`src/rtl/cpu_pkg.sv`:
```
// Shared frontend types: PC state machine states, next-PC source tags, default reset vector.
package cpu_pkg;

    typedef enum logic [1:0] {
        BOOT = 2'd0,
        RUN  = 2'd1,
        HALT = 2'd2
    } pc_state_t;

    typedef enum logic [2:0] {
        NONE    = 3'd0,
        TRAP    = 3'd1,
        MISPRED = 3'd2,
        PRED    = 3'd3,
        SEQ     = 3'd4
    } redirect_src_t;

    localparam logic [31:0] DEFAULT_RESET_VECTOR = 32'h0000_0000;

endpackage

```
`src/rtl/pc_gen_if.sv`:
```
// Fetch-PC bundle between pc_gen (master) and the frontend/redirect sources (slave).
interface pc_gen_if #(
    parameter int XLEN = 32
);
    logic            fetch_ready;
    logic            pc_valid;
    logic [XLEN-1:0] pc;
    logic            pc_misaligned;
    logic            redirected;
    logic            trap_valid;
    logic [XLEN-1:0] trap_target;
    logic            mispredict_valid;
    logic [XLEN-1:0] mispredict_target;
    logic            predict_valid;
    logic [XLEN-1:0] predict_target;
    logic            halt_req;
    logic            resume_req;
    logic            halted;

    modport master (
        input  fetch_ready, trap_valid, trap_target, mispredict_valid, mispredict_target,
               predict_valid, predict_target, halt_req, resume_req,
        output pc_valid, pc, pc_misaligned, redirected, halted
    );

    modport slave (
        output fetch_ready, trap_valid, trap_target, mispredict_valid, mispredict_target,
               predict_valid, predict_target, halt_req, resume_req,
        input  pc_valid, pc, pc_misaligned, redirected, halted
    );

endinterface

```
`src/rtl/pc_redirect_arb.sv`:
```
// Combinational next-PC priority select: trap > mispredict > predict > sequential > hold.
// Zero latency; predict and sequential advance only when the current PC is accepted.
module pc_redirect_arb
    import cpu_pkg::*;
#(
    parameter int XLEN   = 32,
    parameter int STEP   = 4,
    parameter int IALIGN = 4
) (
    input  logic            i_accept,
    input  logic [XLEN-1:0] i_cur_pc,
    input  logic            i_trap_valid,
    input  logic [XLEN-1:0] i_trap_target,
    input  logic            i_mispredict_valid,
    input  logic [XLEN-1:0] i_mispredict_target,
    input  logic            i_predict_valid,
    input  logic [XLEN-1:0] i_predict_target,
    output logic [XLEN-1:0] o_next_pc,
    output redirect_src_t   o_src,
    output logic            o_misaligned
);

    localparam logic [XLEN-1:0] ALIGN_MASK = XLEN'(IALIGN - 1);
    localparam logic [XLEN-1:0] STEP_INC   = XLEN'(STEP);

    always_comb begin
        o_next_pc    = i_cur_pc;
        o_src        = NONE;
        o_misaligned = 1'b0;
        if (i_trap_valid) begin
            o_next_pc    = i_trap_target;
            o_src        = TRAP;
            o_misaligned = |(i_trap_target & ALIGN_MASK);
        end else if (i_mispredict_valid) begin
            o_next_pc    = i_mispredict_target;
            o_src        = MISPRED;
            o_misaligned = |(i_mispredict_target & ALIGN_MASK);
        end else if (i_predict_valid && i_accept) begin
            o_next_pc    = i_predict_target;
            o_src        = PRED;
            o_misaligned = |(i_predict_target & ALIGN_MASK);
        end else if (i_accept) begin
            // wraps modulo 2^XLEN by construction
            o_next_pc = i_cur_pc + STEP_INC;
            o_src     = SEQ;
        end
    end

endmodule

```
`src/rtl/pc_gen.sv`:
```
// Fetch-PC generator with BOOT/RUN/HALT control; all outputs registered, redirects visible next cycle.
// PC holds while pc_valid && !fetch_ready; trap/mispredict override the stall and the halt state.
module pc_gen
    import cpu_pkg::*;
#(
    parameter int              XLEN         = 32,
    parameter logic [XLEN-1:0] RESET_VECTOR = XLEN'(DEFAULT_RESET_VECTOR),
    parameter int              STEP         = 4,
    parameter int              IALIGN       = 4
) (
    input logic      clk,
    input logic      rst,
    pc_gen_if.master bus
);

    localparam logic [1:0] ST_BOOT = BOOT;
    localparam logic [1:0] ST_RUN  = RUN;
    localparam logic [1:0] ST_HALT = HALT;

    logic [1:0]      r_state;
    logic [XLEN-1:0] r_pc;
    logic            r_pc_valid;
    logic            r_misaligned;
    logic            r_redirected;
    logic            r_halted;

    logic [1:0]      w_state_nxt;
    logic            w_accept;
    logic [XLEN-1:0] w_next_pc;
    redirect_src_t   w_src;
    logic            w_misaligned;
    logic            w_target_load;

    assign w_accept = r_pc_valid & bus.fetch_ready;

    pc_redirect_arb #(
        .XLEN   (XLEN),
        .STEP   (STEP),
        .IALIGN (IALIGN)
    ) u_arb (
        .i_accept            (w_accept),
        .i_cur_pc            (r_pc),
        .i_trap_valid        (bus.trap_valid),
        .i_trap_target       (bus.trap_target),
        .i_mispredict_valid  (bus.mispredict_valid),
        .i_mispredict_target (bus.mispredict_target),
        .i_predict_valid     (bus.predict_valid),
        .i_predict_target    (bus.predict_target),
        .o_next_pc           (w_next_pc),
        .o_src               (w_src),
        .o_misaligned        (w_misaligned)
    );

    assign w_target_load = (w_src == TRAP) || (w_src == MISPRED) || (w_src == PRED);

    // halt_req beats resume_req when both arrive in HALT
    always_comb begin
        w_state_nxt = r_state;
        case (r_state)
            ST_BOOT: w_state_nxt = ST_RUN;
            ST_RUN:  if (bus.halt_req) w_state_nxt = ST_HALT;
            ST_HALT: if (bus.resume_req && !bus.halt_req) w_state_nxt = ST_RUN;
            default: w_state_nxt = ST_BOOT;
        endcase
    end

    always_ff @(posedge clk) begin
        if (rst) begin
            r_state      <= ST_BOOT;
            r_pc         <= RESET_VECTOR;
            r_pc_valid   <= 1'b0;
            r_misaligned <= 1'b0;
            r_redirected <= 1'b0;
            r_halted     <= 1'b0;
        end else begin
            r_state      <= w_state_nxt;
            r_pc         <= w_next_pc;
            r_pc_valid   <= (w_state_nxt == ST_RUN);
            r_halted     <= (w_state_nxt == ST_HALT);
            r_redirected <= w_target_load;
            if (w_target_load) begin
                r_misaligned <= w_misaligned;
            end
        end
    end

    assign bus.pc            = r_pc;
    assign bus.pc_valid      = r_pc_valid;
    assign bus.pc_misaligned = r_misaligned;
    assign bus.redirected    = r_redirected;
    assign bus.halted        = r_halted;

endmodule

```
`src/flat_wrapper.sv`:
```
// flat-port wrapper written by rule: the top's interface ports become plain ports
module pc_gen_flat import cpu_pkg::*;
#(
    parameter int              XLEN         = 32,
    parameter logic [XLEN-1:0] RESET_VECTOR = XLEN'(DEFAULT_RESET_VECTOR),
    parameter int              STEP         = 4,
    parameter int              IALIGN       = 4
)
  (clk, rst, bus_fetch_ready, bus_trap_valid, bus_trap_target, bus_mispredict_valid, bus_mispredict_target, bus_predict_valid, bus_predict_target, bus_halt_req, bus_resume_req, bus_pc_valid, bus_pc, bus_pc_misaligned, bus_redirected, bus_halted);
  pc_gen_if #(.XLEN(XLEN)) bus_i ();
  input logic clk;
  input logic rst;
  input wire logic [$bits(bus_i.fetch_ready)-1:0] bus_fetch_ready;
  input wire logic [$bits(bus_i.trap_valid)-1:0] bus_trap_valid;
  input wire logic [$bits(bus_i.trap_target)-1:0] bus_trap_target;
  input wire logic [$bits(bus_i.mispredict_valid)-1:0] bus_mispredict_valid;
  input wire logic [$bits(bus_i.mispredict_target)-1:0] bus_mispredict_target;
  input wire logic [$bits(bus_i.predict_valid)-1:0] bus_predict_valid;
  input wire logic [$bits(bus_i.predict_target)-1:0] bus_predict_target;
  input wire logic [$bits(bus_i.halt_req)-1:0] bus_halt_req;
  input wire logic [$bits(bus_i.resume_req)-1:0] bus_resume_req;
  output wire logic [$bits(bus_i.pc_valid)-1:0] bus_pc_valid;
  output wire logic [$bits(bus_i.pc)-1:0] bus_pc;
  output wire logic [$bits(bus_i.pc_misaligned)-1:0] bus_pc_misaligned;
  output wire logic [$bits(bus_i.redirected)-1:0] bus_redirected;
  output wire logic [$bits(bus_i.halted)-1:0] bus_halted;
  assign bus_i.fetch_ready = bus_fetch_ready;
  assign bus_i.trap_valid = bus_trap_valid;
  assign bus_i.trap_target = bus_trap_target;
  assign bus_i.mispredict_valid = bus_mispredict_valid;
  assign bus_i.mispredict_target = bus_mispredict_target;
  assign bus_i.predict_valid = bus_predict_valid;
  assign bus_i.predict_target = bus_predict_target;
  assign bus_i.halt_req = bus_halt_req;
  assign bus_i.resume_req = bus_resume_req;
  assign bus_pc_valid = bus_i.pc_valid;
  assign bus_pc = bus_i.pc;
  assign bus_pc_misaligned = bus_i.pc_misaligned;
  assign bus_redirected = bus_i.redirected;
  assign bus_halted = bus_i.halted;
  pc_gen #(.XLEN(XLEN), .RESET_VECTOR(RESET_VECTOR), .STEP(STEP), .IALIGN(IALIGN)) u_core (.clk(clk), .rst(rst), .bus(bus_i));
endmodule
```
`config.mk`:
```
export PLATFORM = ihp-sg13g2
export DESIGN_NAME = pc_gen_flat
export DESIGN_NICKNAME = d
export VERILOG_FILES = /design/src/rtl/cpu_pkg.sv /design/src/rtl/pc_gen_if.sv /design/src/rtl/pc_redirect_arb.sv /design/src/rtl/pc_gen.sv /design/src/flat_wrapper.sv
export SDC_FILE = /design/constraint.sdc
export NUM_CORES = 1
export LEC_CHECK = 0
export BUFFER_PORTS_ARGS = -buffer_cell sg13g2_buf_2
export CORE_UTILIZATION = 51
export DETAILED_ROUTE_END_ITERATION = 8
export PLACE_DENSITY = 0.83
export SLEW_MARGIN = 10
export SYNTH_ARGS = -nofsm -noshare
export SYNTH_HDL_FRONTEND = slang
export SYNTH_SLANG_ARGS = --single-unit
```
`constraint.sdc`:
```
create_clock -name clk -period 1.4 [get_ports clk]
set_clock_uncertainty 0.05 [all_clocks]
set_input_delay 0.14 -clock clk [delete_from_list [all_inputs] [get_ports clk]]
set_output_delay 0.14 -clock clk [all_outputs]
set_load 0.05 [all_outputs]
```
`ihp-sg13g2_excerpts/config.mk`:
```
# Some lines of ihp-sg13g2/config.mk
# The design's config.mk overrides what is set with ?=.
export DONT_USE_CELLS += \
sg13g2_lgcp_1 \
sg13g2_sighold \
sg13g2_slgcp_1 \
sg13g2_dfrbp_2
export IO_PLACER_V ?= Metal2
export IO_PLACER_H ?= Metal3
export CORE_MARGIN ?= 17.5
export PLACE_DENSITY ?= 0.65
export MIN_ROUTING_LAYER    ?= Metal2
export MAX_ROUTING_LAYER    ?= Metal5
```
`ihp-sg13g2_excerpts/tech.lef`:
```
# Some lines of ihp-sg13g2/lef/sg13g2_tech.lef
LAYER Metal2
  TYPE ROUTING ;
  DIRECTION VERTICAL ;
  PITCH 0.48 ;
  WIDTH 0.20 ;
END Metal2
LAYER Metal3
  TYPE ROUTING ;
  DIRECTION HORIZONTAL ;
  PITCH 0.42 ;
  WIDTH 0.20 ;
END Metal3
LAYER Metal4
  TYPE ROUTING ;
  DIRECTION VERTICAL ;
  PITCH 0.48 ;
  WIDTH 0.20 ;
END Metal4
LAYER Metal5
  TYPE ROUTING ;
  DIRECTION HORIZONTAL ;
  PITCH 0.42 ;
  WIDTH 0.20 ;
END Metal5
# Some lines of ihp-sg13g2/lef/sg13g2_stdcell.lef
SITE CoreSite
  CLASS CORE ;
  SIZE 0.48 BY 3.78 ;
END CoreSite
```
`ihp-sg13g2_excerpts/setRC.tcl`:
```
# Some lines of ihp-sg13g2/setRC.tcl
# Resistance in kohm and capacitance in pF, per um of wire. Final timing uses extracted values instead.
set_layer_rc -layer Metal2 -resistance 2.53519E-03 -capacitance 1.69121E-04
set_layer_rc -layer Metal3 -resistance 1.54329E-03 -capacitance 1.82832E-04
set_layer_rc -layer Metal4 -resistance 6.31424E-04 -capacitance 1.66454E-04
set_layer_rc -layer Metal5 -resistance 6.84051E-04 -capacitance 8.57431E-05
set_wire_rc -signal -resistance 2.07259E-03 -capacitance 1.73072E-04
set_wire_rc -clock -resistance 2.48603E-03 -capacitance 1.44812E-04
```
`ihp-sg13g2_excerpts/cells.lib`:
```
/* An excerpt, not the whole library; the values are those that the flow read. Cells: for some kinds
   of gate, the type with the most total area after synthesis of run 1. Some cells of the worst
   setup path after layout of run 1 are included. Some of that path's arcs have their delay table,
   in full. Further tables are examples, with their first few index points only. Everything else is
   left out. */
/* ihp-sg13g2/lib/sg13g2_stdcell_typ_1p20V_25C.lib */
library (sg13g2_stdcell_typ_1p20V_25C) {
  delay_model : table_lookup;
  capacitive_load_unit (1,pf);
  leakage_power_unit : "1pW";
  time_unit : "1ns";
  voltage_unit : "1V";
  nom_temperature : 25;
  nom_voltage : 1.2;
  operating_conditions (sg13g2_stdcell_typ_1p20V_25C) {
    process : 1;
    temperature : 25;
    voltage : 1.2;
  }
  power_lut_template (POWER_7x7ds1) {
    variable_1 : input_transition_time;
    variable_2 : total_output_net_capacitance;
  }
  lu_table_template (TIMING_DELAY_7x7ds1) {
    variable_1 : input_net_transition;
    variable_2 : total_output_net_capacitance;
  }
  power_lut_template (passive_POWER_7x1ds1) {
    variable_1 : input_transition_time;
  }
  cell (sg13g2_a21oi_1) {
    area : 9.072;
    cell_leakage_power : 114.477;
    pin (Y) {
      direction : "output";
      function : "!((A1*A2)+B1)";
    }
    pin (A1) {
      direction : "input";
      capacitance : 0.00301392;
    }
    pin (A2) {
      direction : "input";
      capacitance : 0.00304949;
    }
    pin (B1) {
      direction : "input";
      capacitance : 0.00287829;
    }
  }
  cell (sg13g2_buf_4) {
    area : 14.5152;
    pin (X) {
      direction : "output";
      function : "A";
      timing () {
        related_pin : "A";
        timing_sense : positive_unate;
        timing_type : combinational;
        cell_fall (TIMING_DELAY_7x7ds1) {
          index_1 ("0.0186, 0.0966, 0.174, 0.3294, 0.6408, 1.263, 2.5074");
          index_2 ("0.001, 0.0936, 0.156, 0.2592, 0.432, 0.72, 1.2");
          values ( \
            "0.0624446, 0.126646, 0.162059, 0.219971, 0.3164, 0.47678, 0.744084", \
            "0.0998451, 0.165055, 0.200625, 0.258456, 0.354944, 0.515315, 0.782426", \
            "0.124525, 0.191821, 0.227359, 0.285247, 0.381483, 0.541902, 0.809068", \
            "0.159644, 0.231784, 0.267445, 0.325087, 0.421314, 0.581694, 0.848629", \
            "0.206049, 0.287523, 0.324136, 0.381138, 0.476863, 0.636349, 0.903047", \
            "0.260422, 0.356317, 0.393672, 0.451581, 0.546171, 0.704788, 0.970741", \
            "0.316414, 0.433542, 0.476436, 0.536923, 0.632485, 0.792146, 1.05667" \
          );
        }
      }
    }
    pin (A) {
      direction : "input";
      capacitance : 0.00370215;
    }
  }
  cell (sg13g2_dfrbpq_1) {
    area : 48.9888;
    cell_leakage_power : 510.516;
    pin (Q) {
      direction : "output";
      function : "IQ";
    }
    pin (CLK) {
      direction : "input";
      capacitance : 0.00276968;
      internal_power () {
        rise_power (passive_POWER_7x1ds1) {
          index_1 ("0.0186, 0.0966");
          values ( \
            "0.0110468, 0.0106605" \
          );
        }
      }
    }
    pin (D) {
      direction : "input";
      capacitance : 0.00141962;
    }
    pin (RESET_B) {
      direction : "input";
      capacitance : 0.00508666;
    }
    ff (IQ,IQN) {
      clear : "RESET_B'";
      clocked_on : "CLK";
      next_state : "D";
    }
  }
  cell (sg13g2_nand3_1) {
    area : 9.072;
    cell_leakage_power : 87.1848;
    pin (Y) {
      direction : "output";
      function : "!(A*B*C)";
      internal_power () {
        related_pin : "C";
        rise_power (POWER_7x7ds1) {
          index_1 ("0.0186, 0.0966");
          index_2 ("0.001, 0.0234");
          values ( \
            "0.00232837, 0.00234017", \
            "0.00211818, 0.00223454" \
          );
        }
      }
    }
    pin (A) {
      direction : "input";
      capacitance : 0.00287977;
    }
    pin (B) {
      direction : "input";
      capacitance : 0.00300949;
    }
    pin (C) {
      direction : "input";
      capacitance : 0.00297917;
    }
  }
  cell (sg13g2_nand4_1) {
    area : 10.8864;
    pin (Y) {
      direction : "output";
      function : "!(A*B*C*D)";
      timing () {
        related_pin : "A";
        timing_sense : negative_unate;
        timing_type : combinational;
        cell_fall (TIMING_DELAY_7x7ds1) {
          index_1 ("0.0186, 0.0966, 0.174, 0.3294, 0.6408, 1.263, 2.5074");
          index_2 ("0.001, 0.0234, 0.039, 0.0648, 0.108, 0.18, 0.3");
          values ( \
            "0.0571422, 0.23621, 0.358715, 0.560983, 0.899797, 1.46363, 2.40448", \
            "0.0832838, 0.269501, 0.392465, 0.595222, 0.934148, 1.49842, 2.43911", \
            "0.101703, 0.302745, 0.426483, 0.629321, 0.968394, 1.53301, 2.47339", \
            "0.128065, 0.362824, 0.492718, 0.69756, 1.03638, 1.60097, 2.54196", \
            "0.166688, 0.458366, 0.607765, 0.829731, 1.17673, 1.74079, 2.68016", \
            "0.222943, 0.598115, 0.783269, 1.04512, 1.43144, 2.02012, 2.9652", \
            "0.306275, 0.798252, 1.03454, 1.36326, 1.83016, 2.50546, 3.51282" \
          );
        }
      }
    }
    pin (A) {
      direction : "input";
      capacitance : 0.00287103;
    }
    pin (B) {
      direction : "input";
      capacitance : 0.00301034;
    }
    pin (C) {
      direction : "input";
      capacitance : 0.00302907;
    }
    pin (D) {
      direction : "input";
      capacitance : 0.00299934;
    }
  }
}
```
# [Word level (Yosys, flattened, before mapping)]
# Cells that the tools add are included.
[classes] n_addsub=1 eq_ne=7 n_bitwise=1 n_reduce_logical=10 muxes=14
[op_table] cell="2-to-1 mux 32 bit" count=4
[op_table] cell="adder 32 x 3 -> 32 bit (second input constant)" count=1
[op_table] cell="2-to-1 mux 3 bit" count=4
[op_table] cell="== test 3 x 2 -> 1 bit (second input constant)" count=2
[op_table] cell="case mux 2 bit (3 select lines)" count=1
[op_table] cell="OR reduction 2 bit" count=3
[op_table] cell="== test 2 x 1 -> 1 bit (second input constant)" count=2
[op_table] cell="== test 2 bit (second input constant)" count=2
[op_table] cell="2-to-1 mux 2 bit" count=2
[op_table] cell="nonzero test 4 bit" count=1
[op_table] cell="== test 3 x 1 -> 1 bit (second input constant)" count=1
[op_table] cell="2-to-1 mux 1 bit" count=3
[op_table] cell="logical AND 1 bit" count=2
[op_table] cell="logical NOT 2 bit" count=1
[op_table] cell="logical OR 1 bit" count=2
[op_table] cell="AND 1 bit" count=1
[op_table] cell="logical NOT 1 bit" count=1
[word_totals] word_cells=39 inputBits=104 ff_bits=38

# [Logic depth before layout (Yosys ltp)]
# Gate-level depths: netlist of run 1.
[logic_depth] depth_word=8 depth_mapped=8 mapped_depth_nobuf=5

# [By module]
# A second synthesis of run 1 with hierarchy kept.
[hier_totals] hier_cells=373 hier_area_um2=5166.5
[by_module_without_submodules] mod="pc_redirect_arb" cells_each=284 instances=1 area_each_um2=2885.8
[by_module_without_submodules] mod="pc_gen" cells_each=89 instances=1 area_each_um2=2280.7

# [Worst setup path before layout of run 1]
# Ideal clock, no wire load.
[synth_timing] path_type="flip-flop to flip-flop" start="register u_core.r_pc[3], in the netlist u_core.bus.pc[3]" end="register u_core.r_pc[21], in the netlist u_core.bus.pc[21]" synth_period_minus_slack_ps=1564 t_arrival_ps=1376 path_slack_ps=-164 stages_incl_launch_ff=8 setup_ps=138 required_ps=1212 path_cell_list="dfrbpq_1 -> buf_8 -> nand4_1 -> buf_4 -> nor4_2 -> buf_8 -> nand4_1 -> a221oi_1"
[synth_between] elab_chain_len=5
[synth_rtl] item="start: declaration" line_no="pc_gen.sv:21" text="logic [XLEN-1:0] r_pc;"
[synth_rtl] item="start signal: assignment" line_no="pc_gen.sv:77" text="r_pc <= w_next_pc;"
[synth_rtl] item="adder 32 x 3 -> 32 bit" line_no="pc_redirect_arb.sv:44" text="o_next_pc = i_cur_pc + STEP_INC;"
[synth_rtl] item="2-to-1 mux 32 bit" line_no="pc_redirect_arb.sv:42" text="end else if (i_accept) begin"
[synth_rtl] item="2-to-1 mux 32 bit" line_no="pc_redirect_arb.sv:38" text="end else if (i_predict_valid && i_accept) begin"
[synth_rtl] item="2-to-1 mux 32 bit" line_no="pc_redirect_arb.sv:34" text="end else if (i_mispredict_valid) begin"
[synth_rtl] item="2-to-1 mux 32 bit" line_no="pc_redirect_arb.sv:30" text="if (i_trap_valid) begin"
# Every way passes these cells. The select of a mux whose other input is x is not followed.
# A chain may end at the register's enable or synchronous reset.

# [Worst setup path after layout of run 1]
[layout_timing] start="register u_core.r_pc[6], in the netlist u_core.bus.pc[6]" end="register u_core.r_pc[20], in the netlist u_core.bus.pc[20]"
# The elaborated chain is that of the path after synthesis.

# [Cells and area after synthesis of run 1, for the excerpt's cell types]
[synth_cells_by_type] cell_type="dfrbpq_1" count=36 area_um2=1763.6
[synth_cells_by_type] cell_type="nand3_1" count=43 area_um2=390.1
[synth_cells_by_type] cell_type="a21oi_1" count=41 area_um2=372.0
[synth_cells_by_type] cell_type="nand4_1" count=12 area_um2=130.6
[synth_cells_by_type] cell_type="buf_4" count=1 area_um2=14.5
[synth_cells_by_type] cell_type="types not in the excerpt (25)" count=285 area_um2=2729.8
[synth_cells_by_type] cell_type="total" count=418 area_um2=5400.6

# [Cell delays on the worst setup path of the routed design of run 1]
# Loads are pin plus wire capacitance. Wire resistance can move a delay away from a plain table lookup.
[layout_path_start] path_type="flip-flop to flip-flop" launch_clock_arrival_ns=0.2259
[layout_path_arcs] cell_type="dfrbpq_2" pins="CLK to Q" edges="rise to rise" wire_delay_in_ns=0.0000 in_slew_ns=0.0404 load_cap_pF=0.0289 arc_delay_ns=0.2215
[layout_path_arcs] cell_type="nand4_1" pins="A to Y" edges="rise to fall" wire_delay_in_ns=0.0003 in_slew_ns=0.0697 load_cap_pF=0.0049 arc_delay_ns=0.1059
[layout_path_arcs] cell_type="buf_4" pins="A to X" edges="fall to fall" wire_delay_in_ns=0.0000 in_slew_ns=0.0949 load_cap_pF=0.0228 arc_delay_ns=0.1142
[layout_path_arcs] cell_type="nor4_2" pins="B to Y" edges="fall to rise" wire_delay_in_ns=0.0005 in_slew_ns=0.0334 load_cap_pF=0.0101 arc_delay_ns=0.1660
[layout_path_arcs] cell_type="buf_8" pins="A to X" edges="rise to rise" wire_delay_in_ns=0.0001 in_slew_ns=0.1537 load_cap_pF=0.0321 arc_delay_ns=0.1242
[layout_path_arcs] cell_type="buf_4" pins="A to X" edges="rise to rise" wire_delay_in_ns=0.0005 in_slew_ns=0.0346 load_cap_pF=0.0288 arc_delay_ns=0.1022
[layout_path_arcs] cell_type="nand4_1" pins="A to Y" edges="rise to fall" wire_delay_in_ns=0.0002 in_slew_ns=0.0445 load_cap_pF=0.0097 arc_delay_ns=0.1365
[layout_path_arcs] cell_type="buf_1" pins="A to X" edges="fall to fall" wire_delay_in_ns=0.0001 in_slew_ns=0.1464 load_cap_pF=0.0054 arc_delay_ns=0.1095
[layout_path_arcs] cell_type="a21oi_1" pins="A2 to Y" edges="fall to rise" wire_delay_in_ns=0.0000 in_slew_ns=0.0304 load_cap_pF=0.0042 arc_delay_ns=0.0782
[layout_path_arcs] cell_type="nor3_1" pins="A to Y" edges="rise to fall" wire_delay_in_ns=0.0000 in_slew_ns=0.0714 load_cap_pF=0.0032 arc_delay_ns=0.0550
[layout_path_end] t_arrival_ns=1.4409 required_ns=1.4651 path_slack_ns=0.0242

==> impl_metrics.json, run 1 <==
{
  "wl_per_cell_um": 26.8,
  "synthTopCellsByArea": "dfrbpq_1 (33%), nand3_1 (7.2%), a21oi_1 (6.9%)",
  "hold_buffers": 0,
  "crit_path_top_delay_cell": "dfrbpq_2",
  "postRouteAntennaNets": 0,
  "core-area_um2": 10000,
  "via_per_inst": 6.21,
  "slew_headroom_pct": 87.1,
  "nFillCells": 539,
  "period_share_pct": 98.3,
  "tightest_slew_ns": 0.325,
  "fanout_violations": 0,
  "ys_types": 30,
  "synthCells": 418,
  "die_w_um": 138,
  "setup_viol": 0,
  "drc": 0,
  "worst-setup-path-type": "reg2reg",
  "design.die.area_um2": 19000,
  "ys_warn_count": 1,
  "synth_area_per_cell_um2": 12.9,
  "cts.sink_count": 36,
  "clockBufferDepth": 2,
  "clk_latency_ns": 0.23,
  "min_path_type": "in2reg",
  "dpl.hpwl_mm": 13.8,
  "slowest_delay_ns": 0.22,
  "path_clk_slew_ns": 0.04,
  "antenna_found_initial": 0,
  "finalHoldViolCount": 0,
  "synth_area_um2": 5400,
  "cts_tree": "built",
  "power.leakage_nw": 205,
  "area_delta_synth_final_pct": 35.4,
  "track_usage_pct": 11.9,
  "stdcell_count": 636,
  "overflow": 0,
  "grt_most_used_layer": "Metal2",
  "h-tree-depth": 3,
  "use_metal2_pct": 32.5,
  "die_y_um": 138,
  "power_mw": 2.79,
  "finalCriticalPeriod_ns": 1.38,
  "critical-path-top-delay-family": "simple AND/OR/NAND/NOR gates",
  "powerDensity_nw_per_um2": 381,
  "drt_wl_total_mm": 17.1,
  "drtIter0Drc": 473,
  "placed_cells": 610,
  "synth_flop_cell": "dfrbpq_1",
  "crit_chain": "nand4_1 -> buf_4 -> nor4_2 -> buf_8 -> buf_4 -> nand4_1 -> buf_1 -> a21oi_1 -> nor3_1",
  "cts_made_buffers": 9,
  "worstPathMaxFanout": 7,
  "grt_pass1_vias": 3794,
  "fmax_mhz": 727,
  "nWellTaps": 0,
  "io_pins": 140,
  "num-nets-final": 735,
  "yosys.area.top_type": "dfrbpq_1",
  "rsz0062_at_grt": "true",
  "final_cell_mix": "buf_2 (148), buf_1 (62), nand3_1 (43)",
  "ir_worst_vdd_uv": 6930,
  "metal3_usage_pct": 16.7,
  "first_pass_iters": 5,
  "vias": 3949,
  "use_metal4_pct": 0.485,
  "status": "finished clean",
  "crit_required_ns": 1.47,
  "io_buffers": 139,
  "num_rows": 26,
  "netlist.area_leader.share_pct": 32.7,
  "crit_buf_inv": 4,
  "root_buffer": "buf_4",
  "layout-drive-gt1-share_pct": 28.0,
  "maxCapViolations": 0,
  "cp-start-kind": "flop",
  "cp.arrival_ns": 1.44,
  "maxSlewViolCount": 0,
  "grt_pass1_wl_mm": 25.8,
  "gp_congestion": 0.550,
  "ys_ff_latch": 36,
  "grt_start_max_net_pins": 9,
  "end_kind": "flop",
  "ys_seq_area_share_pct": 32.7,
  "antenna_cells": 0,
  "initial_core_util_pct": 53.8,
  "layout_commonest_cell": "buf_2"
}
-- worst register-to-register path: cells and delay by family, from the launching register on --
| kind | cells | stage delay (ns) |
|---|---|---|
| AO/OA/AOI/OAI | 1 | 0.08 |
| buffers and inverters | 4 | 0.44 |
| flip-flops | 1 | 0.22 |
| AND/OR/NAND/NOR | 4 | 0.48 |
-- synth_stat cells (4+ instances only) --
| cell | instances |
|---|---|
| a21oi_1 | 41 |
| a22oi_1 | 23 |
| a221oi_1 | 11 |
| nand2_1 | 26 |
| nor4_1 | 10 |
| buf_2 | 6 |
| nor2_1 | 20 |
| nand3_1 | 43 |
| nand4_1 | 12 |
| and2_1 | 14 |
| inv_1 | 14 |
| nor3_1 | 26 |
| xor2_1 | 4 |
| nor2b_1 | 13 |
| dfrbpq_1 | 36 |
| a21o_1 | 5 |
| buf_1 | 33 |
| buf_8 | 4 |
| and3_1 | 8 |
| nand2b_1 | 7 |
| and4_1 | 6 |
| o21ai_1 | 41 |
-- cell families after synthesis --
family,Yosys count,synth area share (%)
XOR/XNOR,7,1.88
flip-flops,36,32.7
other,1,0.134
buffers and inverters,58,8.87
AND/OR/NAND/NOR,194,33.6
multiplexers,1,0.336
AO/OA/AOI/OAI,121,22.5
-- sequential cells by signal, indices dropped and copies added, names as in the netlist --
| name | count |
|---|---|
| u_core.bus.halted | 1 |
| u_core.bus.redirected | 1 |
| u_core.bus.pc_misaligned | 1 |
| u_core.bus.pc_valid | 1 |
| u_core.bus.pc | 32 |
-- power breakdown --
group          internal (mW)  switching [mW]
logic                  0.257           0.427
registers               1.50          0.0609
clock network          0.268           0.275
-- area by class of cell --
type                            instances  area, um2  area share (%)
Timing Repair Buffer                  211       1850            25.3
Sequential cell                        36       1790            24.5
Clock inverter                          4       21.8           0.298
Clock buffer                           12        152            2.08
Tie cell                               36        261            3.57
Inverter                               14       76.2            1.04
Multi-Input combinational cell        323       3160            43.3
-- per-stage QoR --
stage | hold WS [ns] | area, um2 | util [%] | setup TNS, ns | setup slack [ns]
floorplan | 0.196 | 5680 | - | -0.00765 | -0.00423
CTS | 0.0262 | 7240 | 72.1 | 0 | 0.00851
global route | 0.0178 | 7310 | 72.8 | -0.163 | -0.0803
finish | 0.0422 | 7310 | 72.8 | 0 | 0.0242
global placement | 0.233 | 7040 | 70.0 | 0 | 0.0465
detailed placement | 0.239 | 7040 | 70.0 | -0.0536 | -0.0449
-- path summary, 6_finish.rpt --
check                          start                end  slack (ns)  cells after the start
setup / recovery    u_core.bus.pc[6]  u_core.bus.pc[20]        0.02                      9
hold / removal    bus_trap_target[5]   u_core.bus.pc[5]        0.04                      3
setup reg to reg    u_core.bus.pc[6]  u_core.bus.pc[20]        0.02                      9
hold reg to reg     u_core.bus.pc[0]   u_core.bus.pc[0]        0.25                      2
-- layer usage --
metal   part of all wire (%)  wire (um)
Metal4                   6.5       1110
Metal5                  0.39         67
Metal2                    53       9070
Metal3                    40       6810
-- timing repair --
item	4_1_cts	5_1_grt
setup buffers	2	8
gates resized for setup	1	4
setup endpoints to repair	5	5
pin swaps	2	7
Note: power is estimated with default switching activity, not from simulation.
==> run 2, diff against run 1 <==
CORE_ASPECT_RATIO = 0.6   (was not set)
==> run 2 against run 1 <==
The flow now finishes with violations (negative setup slack). Worst hold slack worse by 0.0027 ns. Combinational power up 3.9%. Clock power decreased by 2%. Register-to-register slack worse by 0.19 ns.
==> impl_metrics.json, run 2 (same netlist as run 1, synthesis figures left out) <==
{
  "fanout_violations": 0,
  "design.die.area_um2": 19300,
  "hold_buffers": 0,
  "postRouteAntennaNets": 0,
  "timing.hold.ws_ns": 0.0395,
  "hp-start": "bus_trap_target[5]",
  "gp_congestion": 0.552,
  "min_path_type": "in2reg",
  "power_mw": 2.80,
  "nFillCells": 525,
  "drt_wl_total_mm": 17.4,
  "r2r_cells": 16,
  "whs_path_depth": 3,
  "cts.sink_count": 36,
  "worst_slack_ns": -0.166,
  "reg2reg_setup_slack_ns": -0.17,
  "clockBufferDepth": 2,
  "area_delta_synth_final_pct": 37.9,
  "maxCapViolations": 0,
  "slew_headroom_pct": 90.5,
  "io_pins": 140,
  "finalHoldViolCount": 0,
  "path_clk_slew_ns": 0.05,
  "initial_core_util_pct": 53.9,
  "root_buffer": "buf_4",
  "design_area_um2": 7450,
  "rr_endpoint": "u_core.bus.pc[7]",
  "cts_tree": "built",
  "routedLengthmetal2_mm": 8.14,
  "maxSlewViolCount": 0,
  "first_pass_iters": 4,
  "num-nets-final": 748,
  "rsz0062_at_grt": "true",
  "drc": 0,
  "cts_made_buffers": 9,
  "largest_reg_flops": 32,
  "grt_pass1_wl_mm": 25.8,
  "fmax_mhz": 638,
  "clk_latency_ns": 0.23,
  "wl_metal3_mm": 8.38,
  "tightest_slew_ns": 0.237,
  "multi_input_area_um2": 3160,
  "worst-setup-path-type": "reg2reg",
  "ir_worst_vdd_uv": 7200,
  "worstPathMaxFanout": 5,
  "layout-drive-gt1-share_pct": 27.6,
  "num_rows": 20,
  "cp.arrival_ns": 1.62,
  "core-area_um2": 10000,
  "hold_path_end": "u_core.bus.pc[5]",
  "drtIter0Drc": 210,
  "die_w_um": 168,
  "grt_start_max_net_pins": 9,
  "io_buffers": 139,
  "overflow": 0,
  "placed_area_um2": 7070,
  "use_metal4_pct": 0.101,
  "crit_required_ns": 1.45,
  "metal3_usage_pct": 20.7,
  "layout_commonest_cell": "buf_2",
  "final_cell_mix": "buf_2 (147), buf_1 (72), nand3_1 (43)",
  "h-tree-depth": 3,
  "power.leakage_nw": 198,
  "violations": "negative setup slack",
  "use_metal2_pct": 27.9,
  "die_y_um": 115,
  "antenna_cells": 0,
  "grt_most_used_layer": "Metal2",
  "track_usage_pct": 11.9,
  "r2r_start": "u_core.bus.pc[7]",
  "grt_pass1_vias": 3847,
  "status": "complete, but fails checks",
  "post-route-util_pct": 74.4,
  "finalCriticalPeriod_ns": 1.57,
  "powerDensity_nw_per_um2": 377,
  "setup_viol": 1,
  "ff_latch_area_um2": 1790,
  "wl_per_cell_um": 26.8,
  "via_per_inst": 6.01,
  "cp-start-kind": "flop",
  "end_kind": "flop",
  "period_share_pct": 112,
  "vias": 3896,
  "nWellTaps": 0,
  "wl_metal4_um": 847,
  "antenna_found_initial": 0,
  "dpl.hpwl_mm": 14.1
}
[run 2: cell types whose count changed in the layout (fill, tap and decap cells not counted)]
cell	previous run	this run
nor4_1	9	10
and4_1	5	6
buf_4	11	10
a21oi_1	41	40
and4_2	1	0
buf_8	2	6
nor4_2	2	1
buf_1	62	72
buf_2	148	147
a21oi_2	0	1
[run 2: per-layer routing]
layer | vias up | share of wire, %
Metal5 | - | 0.052
Metal4 | 2 | 4.9
Metal3 | 164 | 48
Metal1 | 1973 | -
Metal2 | 1757 | 47
[run 2: final cells by class]
class | count | area share (%)
Sequential cell | 36 | 24.0
Multi-Input combinational cell | 323 | 42.4
Tie cell | 36 | 3.51
Inverter | 14 | 1.02
Clock buffer | 11 | 1.95
Timing Repair Buffer | 224 | 26.8
Clock inverter | 4 | 0.292
[run 2: worst max-delay path by stage]
stage | start | end | cells past startpoint
2_1_floorplan | u_core.bus.pc[11] | u_core.bus.pc[21] | 6
3_3_place_gp | u_core.bus.pc[6] | u_core.bus.pc[21] | 6
3_5_place_dp | u_core.bus.pc[6] | u_core.bus.pc[15] | 6
4_1_cts | u_core.bus.pc[14] | u_core.bus.pc[21] | 6
5_1_grt | u_core.bus.pc[7] | u_core.bus.pc[7] | 16
6_report | u_core.bus.pc[7] | u_core.bus.pc[7] | 16
[run 2: critical path, stage by stage (launching register included)]
cell      delay (ns)
dfrbpq_2        0.21
buf_1           0.09
buf_1           0.08
buf_1           0.07
buf_1           0.07
buf_1           0.08
buf_1           0.07
buf_1           0.07
buf_1           0.07
buf_1           0.07
buf_1           0.08
buf_1           0.07
buf_1           0.08
buf_1           0.08
buf_1           0.07
a221oi_1        0.04
nor3_1          0.09
[run 2: power by group]
group	total (mW)	internal [mW]	switching (mW)
registers	1.56	1.50	0.0582
logic	0.712	0.270	0.442
clock network	0.534	0.260	0.274
[run 2: repair_timing]
item,in CTS,in global routing
gates resized for setup,0,10
setup buffers,2,18
endpoints found under the setup margin,3,6
pin swaps,1,10
hold endpoints to repair,0,0
[run 2: stage by stage]
| step | instances | worst slack [ns] | setup TNS (ns) |
|---|---|---|---|
| CTS | 630 | 0.0237 | 0 |
| floorplan | 453 | -0.00423 | -0.00765 |
| global placement | 613 | 0.0334 | 0 |
| finish | 648 | -0.166 | -0.166 |
| detailed placement | 613 | 0.00306 | 0 |
| global route | 648 | -0.245 | -0.946 |
==> run 3, diff against run 2 <==
CELL_PAD_IN_SITES_DETAIL_PLACEMENT = 1   (was not set)
CELL_PAD_IN_SITES_GLOBAL_PLACEMENT = 1   (was not set)
CORE_UTILIZATION = 37   (was 51)
PLACE_DENSITY = not set   (was 0.83)
PLACE_DENSITY_LB_ADDON = 0.1   (was not set)
==> run 3 against run 2 <==
Fmax grew 14%. Worst hold slack gained 0.046 ns. Sequential power is essentially flat. Clock-buffer cell count grew 1. Largest power group unchanged. Flip-flop and latch count is the same. The run now ends clean. Non-clock buffer count shrank 3. Critical path type unchanged. Cell count shrank 0.31%. Clock power grew 59%. Utilization shrank 21 points. Die area grew 28%.
==> impl_metrics.json, run 3 (same netlist as run 1, synthesis figures left out) <==
{
  "power_mw": 3.12,
  "setup_viol": 0,
  "gp_congestion": 0.549,
  "design.die.area_um2": 24600,
  "placed_area_um2": 7100,
  "nFillCells": 1082,
  "num-nets-final": 745,
  "postRouteAntennaNets": 0,
  "die_y_um": 129,
  "cts_tree": "built",
  "ir_worst_vdd_uv": 12500,
  "r2r_cells": 8,
  "io_buffers": 139,
  "vias": 3808,
  "layout_commonest_cell": "buf_2",
  "maxCapViolations": 0,
  "stdcell_count": 646,
  "final_cell_mix": "buf_2 (151), buf_1 (67), nand3_1 (43)",
  "nWellTaps": 0,
  "powerDensity_nw_per_um2": 416,
  "grt_most_used_layer": "Metal2",
  "num_rows": 24,
  "use_metal4_pct": 0,
  "drc": 0,
  "via_per_inst": 5.89,
  "design_area_um2": 7510,
  "worst_slack_ns": 0.0316,
  "tightest_slew_ns": 0.256,
  "min_path_type": "in2reg",
  "finalHoldViolCount": 0,
  "core-area_um2": 14100,
  "die_w_um": 191,
  "period_share_pct": 97.7,
  "reg2reg_setup_slack_ns": 0.03,
  "grt_pass1_wl_mm": 28.7,
  "io_pins": 140,
  "antenna_found_initial": 0,
  "cp.arrival_ns": 1.34,
  "critPathLaunch": "u_core.bus.pc[4]",
  "dpl.hpwl_mm": 15.8,
  "overflow": 0,
  "crit_end": "u_core.bus.pc[14]",
  "setup_tns_ns": 0,
  "drt_wl_total_mm": 19.2,
  "root_buffer": "buf_8",
  "fanout_violations": 0,
  "hold_buffers": 0,
  "cts.sink_count": 36,
  "clk_latency_ns": 0.18,
  "maxSlewViolCount": 0,
  "clockBufferDepth": 2,
  "finalCriticalPeriod_ns": 1.37,
  "drtIter0Drc": 200,
  "first_pass_iters": 4,
  "initial_core_util_pct": 38.3,
  "layout-drive-gt1-share_pct": 28.5,
  "grt_start_max_net_pins": 9,
  "use_metal2_pct": 24.0,
  "grt_pass1_vias": 4126,
  "track_usage_pct": 10.4,
  "r2r_start": "u_core.bus.pc[4]",
  "path_clk_slew_ns": 0.03,
  "power.leakage_nw": 384,
  "placed_cells": 616,
  "crit_required_ns": 1.37,
  "worstPathMaxFanout": 4,
  "rsz0062_at_grt": "true",
  "wl_per_cell_um": 29.7,
  "fmax_mhz": 731,
  "antenna_cells": 0,
  "pre_cts_slack_ns": -0.0329,
  "largest_reg_flops": 32,
  "worst-setup-path-type": "reg2reg",
  "status": "finished clean",
  "area_delta_synth_final_pct": 39.0,
  "end_kind": "flop",
  "metal3_usage_pct": 18.1,
  "cts_made_buffers": 9,
  "cp-start-kind": "flop",
  "h-tree-depth": 3,
  "slew_headroom_pct": 89.8,
  "rr_endpoint": "u_core.bus.pc[14]"
}
==> run 3: cell count changes in the layout (fill, tap and decap cells not counted), sizes merged <==
cell  change
buf       -2
==> run 3: metrics by stage <==
stage          util [%]  hold slack, ns
2_1_floorplan         -           0.196
3_3_place_gp       50.3           0.234
3_5_place_dp       50.3           0.245
4_1_cts            52.3          0.0741
5_1_grt            53.2          0.0759
6_report           53.2          0.0853
==> run 3: final cells by class <==
| class | count | area, um2 | area share [%] |
|---|---|---|---|
| Multi-Input combinational cell | 323 | 3170 | 42.2 |
| Timing Repair Buffer | 221 | 1960 | 26.1 |
| Sequential cell | 36 | 1790 | 23.8 |
| Tie cell | 36 | 261 | 3.48 |
| Clock buffer | 12 | 234 | 3.12 |
| Inverter | 14 | 76.2 | 1.01 |
| Clock inverter | 4 | 21.8 | 0.290 |
==> run 3: worst min-delay path by stage <==
stage | from | end | slack, ns | depth (start not counted)
after floorplan | bus_trap_target[5] | u_core.bus.pc[5] | 0.20 | 2
after global placement | u_core.bus.pc[1] | u_core.bus.pc[1] | 0.23 | 2
after detailed placement | u_core.bus.pc[0] | u_core.bus.pc[0] | 0.25 | 2
after CTS | rst | u_core.bus.pc[0] | 0.07 | 2
after global routing | rst | u_core.bus.pc[0] | 0.08 | 2
final | rst | u_core.bus.pc[0] | 0.09 | 2
==> run 3: worst max-delay path: stages (launching register included) <==
cell,delay [ns]
dfrbpq_2,0.19
nand4_1,0.12
buf_4,0.11
nor4_2,0.16
buf_2,0.14
buf_1,0.09
nand2_1,0.07
a21o_1,0.13
a221oi_1,0.15
==> run 3: per-layer routing <==
layer	routed length [um]	part of all wire, %
Metal3	9170	48
Metal4	226	1.2
Metal2	9750	51
Metal5	0	0
==> run 3: timing repair <==
action	4_1_cts	5_1_grt
gates resized for setup	0	8
endpoints found under the setup margin	2	15
setup buffers	1	13
pin swaps	1	9
gates cloned	0	0
==> run 3: report_power, final <==
| group | internal, mW | switching, mW |
|---|---|---|
| combinational | 0.268 | 0.450 |
| sequential | 1.50 | 0.0539 |
| clock | 0.505 | 0.342 |
